==> config.mk <==
export PLATFORM = asap7
export DESIGN_NAME = pmp_fault_unit
export DESIGN_NICKNAME = d
export VERILOG_FILES = /design/src/rtl/pmp_fault_pkg.sv /design/src/rtl/pmp_fault_fifo.sv /design/src/rtl/pmp_fault_unit.sv
export SDC_FILE = /design/constraint.sdc
export NUM_CORES = 1
export LEC_CHECK = 0
export BUFFER_PORTS_ARGS = -buffer_cell BUFx2_ASAP7_75t_R
export CAP_MARGIN = 20
export CORE_AREA = 1.5 1.5 18.5 13.7
export CORNER = WC
export DETAILED_ROUTE_END_ITERATION = 8
export DIE_AREA = 0 0 20 15.2
export PLACE_DENSITY = 0.71
export SLEW_MARGIN = 25
export SYNTH_ARGS = -nofsm -noshare
export SYNTH_HDL_FRONTEND = slang
export SYNTH_SLANG_ARGS = --single-unit
==> constraint.sdc <==
# times in ps, capacitances in fF
create_clock -name Clock -period 440 [get_ports Clock]
set_input_delay 0 -clock Clock [delete_from_list [all_inputs] [get_ports Clock]]
set_output_delay 0 -clock Clock [all_outputs]
set_load 0.5 [all_outputs]
==> src/rtl/pmp_fault_pkg.sv <==
// Shared definitions for the PMP fault capture unit: cause codes, FSM states
// and the layout of a queued fault record.
package pmp_fault_pkg;

    localparam logic [1:0] CAUSE_EXEC  = 2'b01;
    localparam logic [1:0] CAUSE_READ  = 2'b10;
    localparam logic [1:0] CAUSE_WRITE = 2'b11;

    typedef enum logic {
        RUN,
        HALTED
    } fault_state_t;

    // Record layout is {cause, pc, addr}, addr in the low byte.
    localparam int REC_W         = 18;
    localparam int REC_ADDR_LSB  = 0;
    localparam int REC_PC_LSB    = 8;
    localparam int REC_CAUSE_LSB = 16;

    function automatic logic [REC_W-1:0] pack_record(input logic [1:0] cause,
                                                     input logic [7:0] pc,
                                                     input logic [7:0] addr);
        return {cause, pc, addr};
    endfunction

endpackage

==> src/rtl/pmp_fault_fifo.sv <==
// Small synchronous FIFO for fault records; pointers carry a wrap bit so
// full and empty are distinguished without a separate occupancy counter.
module pmp_fault_fifo #(
    parameter int DEPTH = 4,
    parameter int WIDTH = 18
) (
    input  logic             clk,
    input  logic             rst_n,
    input  logic             push,
    input  logic [WIDTH-1:0] push_data,
    output logic             full,
    output logic             drop,
    output logic             valid,
    input  logic             ready,
    output logic [WIDTH-1:0] head
);

    localparam int AW = $clog2(DEPTH);
    localparam logic [AW:0] PTR_ONE = (AW + 1)'(1);

    logic [AW:0]      wr_ptr;
    logic [AW:0]      rd_ptr;
    logic [WIDTH-1:0] mem [DEPTH];
    logic             pop;
    logic             push_ok;

    assign valid = (wr_ptr != rd_ptr);
    assign full  = (wr_ptr[AW-1:0] == rd_ptr[AW-1:0]) && (wr_ptr[AW] != rd_ptr[AW]);
    assign pop   = valid & ready;
    // A pop in the same cycle frees the slot the push lands in.
    assign push_ok = push & (~full | pop);
    assign drop    = push & full & ~pop;
    assign head    = mem[rd_ptr[AW-1:0]];

    always_ff @(posedge clk or negedge rst_n) begin
        if (!rst_n) begin
            wr_ptr <= '0;
            rd_ptr <= '0;
            for (int i = 0; i < DEPTH; i++) begin
                mem[i] <= '0;
            end
        end else begin
            if (push_ok) begin
                mem[wr_ptr[AW-1:0]] <= push_data;
                wr_ptr              <= wr_ptr + PTR_ONE;
            end
            if (pop) begin
                rd_ptr <= rd_ptr + PTR_ONE;
            end
        end
    end

endmodule

==> src/rtl/pmp_fault_unit.sv <==
// PMP fault capture and halt controller: turns checker flag episodes into
// counted, queued fault records and freezes the PC on execute violations.
module pmp_fault_unit
    import pmp_fault_pkg::*;
#(
    parameter int DEPTH = 4,
    parameter int CNT_W = 8
) (
    input  logic             Clock,
    input  logic             Reset,
    input  logic [7:0]       PC_In,
    input  logic [7:0]       Data_Addr,
    input  logic             instr_exec_violation,
    input  logic             data_read_violation,
    input  logic             data_write_violation,
    input  logic             Resume,
    input  logic             Clear_Counts,
    output logic             Halt_Req,
    output logic             rd_valid,
    input  logic             rd_ready,
    output logic [1:0]       rd_cause,
    output logic [7:0]       rd_pc,
    output logic [7:0]       rd_addr,
    output logic [CNT_W-1:0] exec_count,
    output logic [CNT_W-1:0] read_count,
    output logic [CNT_W-1:0] write_count,
    output logic             Overflow
);

    fault_state_t state, next_state;

    logic             exec_prev, read_prev, write_prev;
    logic             ev_exec, ev_read, ev_write;
    logic             acc_exec, acc_read, acc_write;
    logic             push;
    logic [1:0]       push_cause;
    logic [7:0]       push_addr;
    logic             fifo_full;
    logic             fifo_drop;
    logic [REC_W-1:0] head;

    function automatic logic [CNT_W-1:0] sat_inc(input logic [CNT_W-1:0] v);
        return (v == '1) ? v : v + CNT_W'(1);
    endfunction

    assign ev_exec  = instr_exec_violation & ~exec_prev;
    assign ev_read  = data_read_violation  & ~read_prev;
    assign ev_write = data_write_violation & ~write_prev;

    always_ff @(posedge Clock or negedge Reset) begin
        if (!Reset) begin
            exec_prev  <= 1'b0;
            read_prev  <= 1'b0;
            write_prev <= 1'b0;
            state      <= RUN;
        end else begin
            exec_prev  <= instr_exec_violation;
            read_prev  <= data_read_violation;
            write_prev <= data_write_violation;
            state      <= next_state;
        end
    end

    // Only one event per cycle survives; HALTED accepts an exec only when it
    // coincides with Resume, which then keeps the core frozen.
    always_comb begin
        next_state = state;
        acc_exec   = 1'b0;
        acc_read   = 1'b0;
        acc_write  = 1'b0;
        case (state)
            RUN: begin
                if (ev_exec) begin
                    acc_exec   = 1'b1;
                    next_state = HALTED;
                end else if (ev_read) begin
                    acc_read = 1'b1;
                end else if (ev_write) begin
                    acc_write = 1'b1;
                end
            end
            HALTED: begin
                if (Resume) begin
                    if (ev_exec) begin
                        acc_exec = 1'b1;
                    end else begin
                        next_state = RUN;
                    end
                end
            end
            default: next_state = RUN;
        endcase
    end

    assign Halt_Req   = (state == HALTED) | ((state == RUN) & ev_exec);
    assign push       = acc_exec | acc_read | acc_write;
    assign push_cause = acc_exec ? CAUSE_EXEC : (acc_read ? CAUSE_READ : CAUSE_WRITE);
    assign push_addr  = acc_exec ? 8'h00 : Data_Addr;

    always_ff @(posedge Clock or negedge Reset) begin
        if (!Reset) begin
            exec_count  <= '0;
            read_count  <= '0;
            write_count <= '0;
            Overflow    <= 1'b0;
        end else if (Clear_Counts) begin
            exec_count  <= '0;
            read_count  <= '0;
            write_count <= '0;
            Overflow    <= 1'b0;
        end else begin
            if (acc_exec)  exec_count  <= sat_inc(exec_count);
            if (acc_read)  read_count  <= sat_inc(read_count);
            if (acc_write) write_count <= sat_inc(write_count);
            if (fifo_drop) Overflow    <= 1'b1;
        end
    end

    pmp_fault_fifo #(
        .DEPTH(DEPTH),
        .WIDTH(REC_W)
    ) u_fifo (
        .clk       (Clock),
        .rst_n     (Reset),
        .push      (push),
        .push_data (pack_record(push_cause, PC_In, push_addr)),
        .full      (fifo_full),
        .drop      (fifo_drop),
        .valid     (rd_valid),
        .ready     (rd_ready),
        .head      (head)
    );

    assign rd_cause = head[REC_CAUSE_LSB +: 2];
    assign rd_pc    = head[REC_PC_LSB +: 8];
    assign rd_addr  = head[REC_ADDR_LSB +: 8];

    // fifo_full is implied by fifo_drop for overflow purposes but kept visible
    // for debug probing of the queue state.
    logic unused_full;
    assign unused_full = fifo_full;

endmodule

---- Yosys cells after proc, flatten, opt, wreduce, memory -nomap -nowiden ----
Index checks and enable logic that the tools add are counted.
word-level totals
  register bits after elaboration ......... 107
cells by class
  reductions and logical operators ........ 9
  order comparisons ....................... 3
  add/sub/neg operators ................... 5
  equal/unequal tests ..................... 9
  multiplexer cells ....................... 32
  bitwise gates (word level) .............. 20
operators with widths
  cell                                                                          count
  8-bit two-way mux                                                             10
  72-bit bitwise mux                                                            1
  18-bit two-way mux                                                            3
  18-bit binary-select mux with 2-bit select                                    1
  18-bit demux with 2-bit select                                                1
  8-bit by 1-bit adder with 8-bit output, second input constant                 3
  8-bit == test, second input constant                                          3
  1-bit two-way mux                                                             13
  1-bit AND                                                                     8
  2-bit nonzero test                                                            4
  3-bit by 1-bit adder with 3-bit output, second input constant                 2
  3-bit >= comparator, second input constant                                    2
  2-bit inequality test, second input constant                                  3
  1-bit NOT                                                                     6
  2-bit NOT with 3-bit output                                                   2
  2-bit AND reduction                                                           3
  1-bit bitwise OR                                                              4
  1-bit one-hot mux with 2 select lines                                         2
  3-bit by 1-bit less-than comparator with 1-bit output, second input constant  1
  3-bit inequality test                                                         1
  2-bit == test                                                                 1
  1-bit logical AND                                                             2
  2-bit two-way mux                                                             1
  1-bit inequality test                                                         1

---- Logic depth before layout (Yosys ltp) ----
Gate-level depths: netlist of the first run.
  depth in word-level cells ............... 11
  depth in mapped cells ................... 8

---- By module ----
From an unflattened synthesis of the first run, not the netlist that was laid out.
second synthesis, totals
  cell total of the unflattened synthesis .. 600
  area, all modules ....................... 86.838 um^2
by module, submodules not included
  module          cells an instance  seq. area each (um^2)  area an instance (um^2)  times used
  pmp_fault_fifo  418                29.568                 62.184                   1
  pmp_fault_unit  182                10.993                 24.655                   1

---- Least setup slack after synthesis of the first run ----
Ideal clock, no wire load.
  path kind ............................... reg-to-reg
  from .................................... register u_fifo.rd_ptr[1]
  to ...................................... register Overflow
  cell stages (with the launch flop) ...... 9
  data arrival time ....................... 380.1 ps
  setup slack ............................. 23.7 ps
  required time ........................... 403.8 ps
  path buffers ............................ 4
  clock period less this slack ............ 416.3 ps
  cell sequence ........................... DFFASRHQNx1 BUFx6f XOR2x2 OR4x1 BUFx6f BUFx12f BUFx4f OA21x2 NOR2x1
between the ends
  longest elaborated chain between the ends .. 5
  elaborated cells between the ends (all ways) .. 8
  classes of those cells .................. 2 x eq/ne; 4 x bitwise; 2 x reduce/logical
ends and longest elaborated chain
  element                                                 RTL line                                    source
  from (decl)                                             pmp_fault_fifo.sv:22                        logic [AW:0] rd_ptr;
  from (signal assigned)                                  pmp_fault_fifo.sv:48                        rd_ptr <= rd_ptr + PTR_ONE;
  3-bit inequality test or 2-bit == test (tied branches)  pmp_fault_fifo.sv:27, pmp_fault_fifo.sv:28
  1-bit AND or 1-bit logical AND (tied branches)          pmp_fault_fifo.sv:29, pmp_fault_fifo.sv:28
  1-bit NOT or 1-bit AND (tied branches)                  pmp_fault_fifo.sv:32                        assign drop = push & full & ~pop;
  1-bit AND *                                             pmp_fault_fifo.sv:32
  2-bit nonzero test (no line) *                          --
  to (signal assigned)                                    pmp_fault_unit.sv:105                       Overflow <= 1'b0;
  to (signal assigned)                                    pmp_fault_unit.sv:110                       Overflow <= 1'b0;
  to (signal assigned)                                    pmp_fault_unit.sv:115                       if (fifo_drop) Overflow <= 1'b1;
  to (decl)                                               pmp_fault_unit.sv:27                        output logic Overflow
Every way passes the cells marked *; elsewhere a longest branch is shown, timed or not.
A chain may end at the register's enable or synchronous reset.

---- Worst setup path in the final report of the first run ----
  from .................................... register u_fifo.rd_ptr[1]
  to ...................................... register u_fifo.mem[48] (netlist name)
between the ends
  longest elaborated chain between the ends .. 5
  elaborated cells between the ends (all ways) .. 7
  classes of those cells .................. 2 x eq/ne; 4 x bitwise; 1 x reduce/logical
ends and longest elaborated chain
  element                          RTL line              source
  2-bit == test                    pmp_fault_fifo.sv:28  assign full = (wr_ptr[AW-1:0] == rd_ptr[AW-1:0]) && (wr_ptr[AW] != rd_ptr[AW]);
  1-bit logical AND                pmp_fault_fifo.sv:28
  1-bit NOT                        pmp_fault_fifo.sv:31  assign push_ok = push & (~full | pop);
  1-bit bitwise OR *               pmp_fault_fifo.sv:31
  1-bit AND *                      pmp_fault_fifo.sv:31
  to (signal, indexed assignment)  pmp_fault_fifo.sv:44  mem[wr_ptr[AW-1:0]] <= push_data;
  to (decl)                        pmp_fault_fifo.sv:23  logic [WIDTH-1:0] mem [DEPTH];
Marks and branches as above.

==> results.py, run 1 <==
metrics = {
    "global_route": {
        "grt-ovfl-total": 0,
        "grt_pass1_wl_um": 3283,
        "grt_pass1_vias": 6334,
        "grt_usage": 0.08375,
        "grt_max_degree": 53,
    },
    "critical_path": {
        "r2r_start": "u_fifo.rd_ptr[1]",
        "worstPathMaxFanout": 24,
        "cp_slowest_cell": "DFFASRHQNx1",
        "worst_path_largest_cell_delay_ps": 99,
        "crit_type": "reg -> reg",
        "critPathBufInv": 3,
        "critPathTopFamily": "buffers and inverters",
        "arrival_ps": 503,
        "crit_path_start": "u_fifo.rd_ptr[1]",
        "path_cells": "BUFx6f > XOR2x2 > OR4x1 > BUFx10 > BUFx6f > AND4x1 > AOI21x1",
        "cp_common_cell": "BUFx6f",
        "worstPathRequired_ps": 510,
        "crit_path_end_kind": "flop",
        "critPathLaunchType": "flop",
    },
    "synth": {
        "async_flop_share": 1.000,
        "ys_seq_area_frac": 0.4630,
        "synthFlopType": "DFFASRHQNx1",
        "syn-cell-area_um2": 87.60,
        "synth_cells": 606,
        "syn_avg_cell_area_um2": 0.1445,
        "yosysUniqueCellTypes": 31,
        "yosys_warnings": 1,
        "ys_seq_elements": 107,
    },
    "finish": {
        "antenna_cells": 0,
        "final_util": 0.5404,
        "nFillCells": 1016,
        "fin_cells": 960,
        "layout_commonest_cell": "BUFx2",
        "final_layout_size_suffix_gt1_frac": 0.3211,
        "multi_input_area_um2": 39.29,
        "register_area_um2": 40.56,
        "final_cell_mix": "BUFx2, DFFASRHQNx1, TIEHIx1",
        "syn2layout_area_growth_pct": 24.27,
        "nets": 891,
    },
    "timing": {
        "rsz0062_at_grt": "false",
        "post-route-min-period_ps": 432.5,
        "relSlewSlack": 0.4815,
        "min_period_over_period": 0.9830,
        "tns_ps": 0,
        "fin_worst_skew_ps": 8.455,
        "setup_viol": 0,
        "fmax_mhz": 2312,
        "hold_viol": 0,
        "worstMarginPinSlew_ps": 165.9,
        "final_max_slew_viol_count": 0,
    },
    "clocking": {
        "clk_pin_slew_worst_paths_ps": 45,
        "ctsRootBufferMaster": "BUFx4",
        "ctsHtreeMaxLevel": 3,
        "clock_path_buffers": 2,
        "numCtsBuffers": 9,
        "cts_sinks": 107,
        "clock_latency_ps": 101,
        "cts_tree": "done",
    },
    "drt": {
        "via_per_inst": 7.381,
        "firstDrtPassIters": 4,
        "detail_route.wl_per_cell_um": 2.183,
        "vias": 7086,
        "drtIter0Drc": 208,
        "drc": 0,
        "routed_wirelength_um": 2096,
        "ant_nets": 0,
    },
    "floorplanning": {
        "dieArea_um2": 304.0,
        "core-area_um2": 201.4,
        "die_h_um": 15.20,
        "io_pins": 69,
        "rows": 44,
        "initial_core_util": 0.4349,
        "fp.dieW_um": 20,
    },
    "power": {
        "power_density_nw_per_um2": 9628,
        "irDropWorstVdd_uv": 3760,
        "p_leak_nw": 1063,
    },
    "placement": {
        "portBuffers": 68,
        "gp_congestion": 0.5693,
        "hpwl_um": 1392,
        "dpl.cell_count": 859,
    },
    "run": {
        "maxCapViolCount": 0,
    },
    "worst_hold_path": {
        "hp-class": "in -> async",
    },
    "run_status": {
        "outcome": "finished clean",
    },
}
==> state kept, by name, indices dropped and copies added, names as in the netlist <==
name,count
write_count,8
Overflow,1
read_prev,1
state,1
write_prev,1
u_fifo.rd_ptr,3
exec_prev,1
exec_count,8
read_count,8
u_fifo.wr_ptr,3
u_fifo.mem,72
==> worst reg2reg max path: stages, from the launching register on <==
cell	delay [ps]
DFFASRHQNx1	99
BUFx6f	39
XOR2x2	43
OR4x1	57
BUFx10	51
BUFx6f	52
AND4x1	45
AOI21x1	19
==> final timing paths <==
path	to	slack, ps	cells after the start
setup / recovery	u_fifo.mem[48]	7	7
hold / removal	read_count[1]	0.9	5
setup reg to reg	u_fifo.mem[48]	7	7
hold reg to reg	u_fifo.mem[22]	83	1
max in group asynchronous	u_fifo.mem[16]	363	5
min in group Clock	u_fifo.mem[61]	7	5
==> area by class of cell <==
type / instances / area share
Multi-Input combinational cell: 373 / 0.3610
Inverter: 71 / 0.02893
Clock inverter: 3 / 0.002411
Timing Repair Buffer: 198 / 0.1555
Tap cell: 88 / 0.02357
Sequential cell: 107 / 0.3726
Tie cell: 107 / 0.04300
Clock buffer: 13 / 0.01299
==> what timing repair did <==
action | CTS | global route
pin swaps | 2 | 1
endpoints found under the setup margin | 18 | 67
gates resized for setup | 20 | 19
endpoints found under the hold margin | 113 | 8
setup buffers | 11 | 1
cloned | 2 | 2
hold buffers | 63 | 4
==> report_power, final <==
part / internal [mW] / switching [mW]
clock network: 0.0472 / 0.0728
logic: 0.287 / 0.275
registers: 0.315 / 0.0501
==> metrics by stage <==
step / hold WS (ps) / total power [mW] / instance area (um2) / setup WS (ps)
2_1_floorplan: -28.25 / 0.7633 / 92.23 / 23.73
3_3_place_gp: 14.13 / 0.8668 / 99.13 / 16.20
3_5_place_dp: 15.08 / 0.8697 / 99.13 / 10.78
4_1_cts: 0.8174 / 1.025 / 107.2 / -2.076
5_1_grt: 0.2301 / 1.088 / 108.9 / 0.03209
6_report: 0.8755 / 1.048 / 108.9 / 7.497
==> layer usage <==
layer / share of wire / vias to the layer above / GRT usage / routed length, um
M1: - / 2542 / - / -
M2: 0.36 / 3853 / 0.2042 / 746
M3: 0.47 / 609 / 0.1589 / 988
M4: 0.13 / 82 / 0.01974 / 272
M5: 0.042 / 0 / 0.02668 / 88
M6: 0 / 0 / 0 / 0
M7: 0 / - / 0 / 0
==> cells in the mapped netlist, types with 4 or more instances <==
cell / count / area, um2
DFFASRHQNx1: 107 / 40.56
BUFx3: 4 / 0.3499
NAND2x1: 28 / 2.449
NOR2x1: 19 / 1.662
OR4x1: 9 / 0.9185
AND4x1: 69 / 7.042
OR5x1: 5 / 0.5832
OA211x2: 24 / 2.799
AND2x2: 5 / 0.4374
OR2x2: 15 / 1.312
AND5x1: 10 / 1.166
XNOR2x2: 5 / 0.8019
AOI21x1: 41 / 4.782
OAI21x1: 29 / 3.383
BUFx6f: 4 / 0.5832
NAND3x2: 4 / 1.166
BUFx2: 42 / 3.062
INVx1: 71 / 3.106
AO21x1: 69 / 6.036
XOR2x2: 4 / 0.6415
AND3x1: 16 / 1.400
OR3x1: 11 / 0.9623
==> logic make-up after synthesis <==
family / Yosys count / synth area share
flops: 107 / 0.4630
xor+xnor: 9 / 0.01648
buf+inv: 125 / 0.08805
other cells: 1 / 0.0004993
compound gates: 170 / 0.2084
simple gates: 194 / 0.2235
No activity file was read; power rests on OpenSTA's default activity.
==> inputs of run 2 (changes only) <==
- CELL_PAD_IN_SITES_DETAIL_PLACEMENT: not set -> 0
- CELL_PAD_IN_SITES_GLOBAL_PLACEMENT: not set -> 1
- PLACE_DENSITY: 0.71 -> 0.83
- SLEW_MARGIN: 25 -> not set
- clock period: 440 -> 550 ps (I/O delays scaled with it)
==> results.py, run 2 (synthesized netlist as in run 1, its figures left out) <==
metrics = {
    "run_status": {
        "outcome": "finished clean",
    },
    "power": {
        "irDropWorstVdd_uv": 2847,
        "clkPwrFrac": 0.123,
        "p_leak_nw": 950.6,
        "power_density_nw_per_um2": 7559,
        "total_power_mw": 0.7820,
        "p_seq_frac": 0.377,
        "combPwrFrac": 0.500,
        "internal_power_mw": 0.4777,
        "sw_frac_of_total": 0.3880,
        "power_switching_mw": 0.3034,
    },
    "drt": {
        "routed_wirelength_um": 1995,
        "firstDrtPassIters": 4,
        "drtIter0Drc": 238,
        "drc": 0,
        "detail_route.wl_per_cell_um": 2.183,
        "ant_nets": 0,
        "via_per_inst": 7.520,
        "vias": 6873,
    },
    "timing": {
        "rsz0062_at_grt": "false",
        "worstMarginPinSlew_ps": 235.8,
        "setup_viol": 0,
        "hold-worst-slack_ps": 2.078,
        "finalWorstSetupSlack_ps": 33.84,
        "post-route-min-period_ps": 516.2,
        "min_period_over_period": 0.9385,
        "fmax_mhz": 1937,
        "tns_ps": 0,
        "hold_viol": 0,
        "fin_worst_skew_ps": 8.014,
        "final_max_slew_viol_count": 0,
        "relSlewSlack": 0.2631,
    },
    "global_route": {
        "grt-ovfl-total": 0,
        "grt_usage": 0.07941,
        "grt_max_degree": 64,
        "grt_pass1_vias": 6169,
        "grt_pass1_wl_um": 3165,
    },
    "finish": {
        "antenna_cells": 0,
        "design_area_um2": 103.5,
        "nFillCells": 1005,
        "largest_register_ffs": 72,
        "nets": 847,
        "layout_commonest_cell": "BUFx2",
        "final_layout_size_suffix_gt1_frac": 0.2797,
        "final_util": 0.5136,
        "fin_cells": 914,
        "syn2layout_area_growth_pct": 18.11,
        "final_cell_mix": "BUFx2, DFFASRHQNx1, TIEHIx1",
        "largest_register": "u_fifo.mem",
    },
    "clocking": {
        "ctsRootBufferMaster": "BUFx4",
        "clock_latency_ps": 99,
        "post-cts-setup-buffers": 0,
        "clk_pin_slew_worst_paths_ps": 45,
        "clock_path_buffers": 2,
        "numCtsBuffers": 9,
        "ctsHtreeMaxLevel": 3,
        "cts_sinks": 107,
        "cts_tree": "done",
    },
    "placement": {
        "placed_area_um2": 97.04,
        "hpwl_um": 1366,
        "gp_congestion": 0.5749,
        "dpl.cell_count": 836,
        "portBuffers": 68,
        "pre_cts_slack_ps": 54.05,
    },
    "critical_path": {
        "critPathLaunchType": "flop",
        "worstPathRequired_ps": 621,
        "crit_type": "reg -> reg",
        "crit_path_start": "exec_prev",
        "r2r_start": "exec_prev",
        "worstPathMaxFanout": 30,
        "arrival_ps": 587,
        "crit_path_end_kind": "flop",
    },
    "floorplanning": {
        "initial_core_util": 0.4349,
        "die_h_um": 15.20,
        "dieArea_um2": 304.0,
        "io_pins": 69,
        "core-area_um2": 201.4,
        "rows": 44,
        "fp.dieW_um": 20,
    },
    "worst_hold_path": {
        "hp-class": "in -> reg",
        "min-delay-start": "Data_Addr[6]",
    },
    "run": {
        "maxCapViolCount": 0,
    },
}
[run 2: changes by cell type in the layout (fill, tap and decap cells not counted), moves of 2 or more]
cell / previous run / this run
BUFx6f: 16 / 4
INVx1: 69 / 71
BUFx3: 9 / 2
BUFx2: 166 / 146
BUFx12f: 3 / 0
BUFx4f: 2 / 0
[run 2: power by group through the flow]
| stage | logic, mW | clock network (mW) | registers (mW) |
|---|---|---|---|
| finish | 0.391 | 0.0962 | 0.294 |
| global placement | 0.382 | 0 | 0.298 |
| floorplan | 0.317 | 0 | 0.294 |
| global route | 0.414 | 0.101 | 0.299 |
| detailed placement | 0.385 | 0 | 0.300 |
| CTS | 0.392 | 0.0970 | 0.294 |
[run 2: worst paths after layout]
check                                  to  slack, ps  depth (start not counted)
setup / recovery           u_fifo.mem[12]         34                          6
hold / removal             u_fifo.mem[42]          2                          5
setup reg to reg           u_fifo.mem[12]         34                          6
hold reg to reg            u_fifo.mem[25]         82                          1
max in group asynchronous  u_fifo.mem[12]        486                          5
min in group asynchronous  u_fifo.mem[35]          6                          5
[run 2: repair_timing]
item | 4_1_cts | 5_1_grt
hold endpoints to repair | 140 | 9
setup endpoints to repair | 10 | 10
hold buffers | 60 | 4
[run 2: critical path: stages, from the launching register on]
cell,delay (ps)
DFFASRHQNx1,114
AO222x2,59
OA21x2,99
BUFx3,98
AND4x1,61
BUFx2,28
AO21x1,21
[run 2: layout make-up]
cell class | instances | area (um2) | share of cell area
Sequential cell | 107 | 40.56 | 0.3921
Multi-Input combinational cell | 373 | 39.28 | 0.3796
Timing Repair Buffer | 154 | 11.68 | 0.1129
Tie cell | 107 | 4.680 | 0.04524
Inverter | 71 | 3.106 | 0.03002
Tap cell | 88 | 2.566 | 0.02480
Clock buffer | 11 | 1.327 | 0.01282
Clock inverter | 3 | 0.2624 | 0.002537
[run 2: routing by layer]
layer	up-vias	share of wire	global-route usage	wire [um]
M7	-	0	0	0
M4	78	0.11	0.02313	219
M6	0	0	0	0
M2	3815	0.38	0.1909	749
M3	527	0.48	0.1549	964
M1	2453	-	-	-
M5	0	0.031	0.01760	62
==> inputs of run 3 (changes only) <==
==> constraint.sdc (replaced) <==
# times in ps, capacitances in fF
create_clock -name Clock -period 550 [get_ports Clock]
set_input_delay 110 -clock Clock [delete_from_list [all_inputs] [get_ports Clock]]
set_output_delay 110 -clock Clock [all_outputs]
set_load 0.5 [all_outputs]
==> results.py, run 3 (synthesized netlist as in run 1, its figures left out) <==
metrics = {
    "run_status": {
        "outcome": "finished clean",
    },
    "drt": {
        "detail_route.wl_per_cell_um": 2.368,
        "wl_m4_um": 238,
        "drtIter0Drc": 233,
        "drc": 0,
        "firstDrtPassIters": 4,
        "routed_wirelength_um": 2029,
        "via_per_inst": 7.694,
        "routedLengthm2_um": 730,
        "ant_nets": 0,
        "wl_m3_um": 1004,
        "vias": 6594,
    },
    "worst_hold_path": {
        "hp-class": "in -> reg",
    },
    "critical_path": {
        "crit_type": "reg -> reg",
        "worstPathRequired_ps": 623,
        "crit_path_end_kind": "flop",
        "worstPathMaxFanout": 41,
        "critPathLaunchType": "flop",
        "arrival_ps": 615,
    },
    "floorplanning": {
        "dieArea_um2": 304.0,
        "fp.dieW_um": 20,
        "rows": 44,
        "io_pins": 69,
        "core-area_um2": 201.4,
        "die_h_um": 15.20,
        "initial_core_util": 0.4349,
    },
    "timing": {
        "fmax_mhz": 1843,
        "tns_ps": 0,
        "setup_viol": 0,
        "post-route-min-period_ps": 542.5,
        "fin_worst_skew_ps": 8.421,
        "hold_viol": 0,
        "min_period_over_period": 0.9863,
        "worstMarginPinSlew_ps": 233.1,
        "final_max_slew_viol_count": 0,
        "relSlewSlack": 0.2716,
    },
    "finish": {
        "design_area_um2": 99.49,
        "antenna_cells": 0,
        "largest_register": "u_fifo.mem",
        "nets": 789,
        "final_cell_mix": "DFFASRHQNx1, TIEHIx1, BUFx2",
        "syn2layout_area_growth_pct": 13.58,
        "final_layout_size_suffix_gt1_frac": 0.2263,
        "largest_register_ffs": 72,
        "nFillCells": 993,
    },
    "power": {
        "sw_frac_of_total": 0.3940,
        "p_seq_frac": 0.373,
        "total_power_mw": 0.7887,
        "combPwrFrac": 0.507,
        "clkPwrFrac": 0.120,
        "power_density_nw_per_um2": 7927,
        "p_leak_nw": 898.1,
        "internal_power_mw": 0.4771,
        "irDropWorstVdd_uv": 3204,
        "power_switching_mw": 0.3107,
    },
    "placement": {
        "portBuffers": 68,
        "hpwl_um": 1406,
        "placed_area_um2": 97.31,
        "gp_congestion": 0.5892,
    },
    "global_route": {
        "grt-ovfl-total": 0,
        "grt_usage": 0.08007,
        "grt_pass1_wl_um": 3136,
        "grt_pass1_vias": 5947,
        "grt_max_degree": 48,
    },
    "run": {
        "maxCapViolCount": 0,
    },
    "clocking": {
        "cts_sinks": 107,
        "numCtsBuffers": 9,
        "ctsHtreeMaxLevel": 3,
        "clock_latency_ps": 99,
        "cts_tree": "done",
        "ctsRootBufferMaster": "BUFx4",
        "hold_buffers": 0,
        "clock_path_buffers": 2,
        "clk_pin_slew_worst_paths_ps": 46,
    },
}
-- run 3: path summary, 6_finish.rpt --
path	from	end	slack, ps	cells after the start
worst max-delay path	u_fifo.rd_ptr[1]	u_fifo.mem[4]	8	8
worst min-delay path	data_write_violation	write_prev	11	1
worst max register to register	u_fifo.rd_ptr[1]	u_fifo.mem[4]	8	8
worst min register to register	u_fifo.mem[24]	u_fifo.mem[24]	83	1
max in group asynchronous	Reset	u_fifo.mem[9]	348	2
min in group asynchronous	Reset	read_count[7]	30	1
-- run 3: layer usage --
layer,vias to the layer above,track usage,share of wire
M7,-,0,0
M6,0,0,0
M5,0,0.01774,0.028
M4,76,0.02276,0.12
M3,503,0.1585,0.49
M2,3678,0.1905,0.36
M1,2337,-,-
-- run 3: final cells by class --
| type | count | area [um2] | share of cell area |
|---|---|---|---|
| sequential | 107 | 40.56 | 0.4077 |
| multi-input combinational | 373 | 39.28 | 0.3948 |
| timing repair buffer | 96 | 7.698 | 0.07737 |
| tie | 107 | 4.680 | 0.04704 |
| inverter | 71 | 3.106 | 0.03121 |
| tap | 88 | 2.566 | 0.02579 |
| clock buffer | 11 | 1.196 | 0.01202 |
| clock inverter | 4 | 0.4082 | 0.004103 |
-- run 3: worst max-delay path: stages, from the launching register on --
cell and delay (ps):
DFFASRHQNx1 98, BUFx6f 38, BUFx2 31, XOR2x2 51, OR4x1 30, BUFx6f 51
BUFx5 91, AND5x1 73, AO21x1 27
-- run 3: power groups by stage --
stage	logic (mW)	registers (mW)	clock network [mW]
5_1_grt	0.423	0.298	0.101
4_1_cts	0.392	0.296	0.0961
3_5_place_dp	0.388	0.301	0
6_report	0.400	0.294	0.0947
2_1_floorplan	0.317	0.294	0
3_3_place_gp	0.381	0.299	0
-- run 3: through the flow --
step	hold slack (ps)	util	setup WS, ps	instances
after detailed placement	84.28	0.4831	34.85	838
after CTS	4.782	0.4920	1.059	853
after global placement	82.44	0.4831	40.19	838
after global routing	1.259	0.4939	-1.464	857
final	10.71	0.4939	7.519	857
after floorplan	79.97	-	133.7	712
-- run 3: repair_timing --
item                       CTS  global route
setup buffers                0             3
setup endpoints to repair   18            18
gates resized for setup     11             0
cloned                       0             1
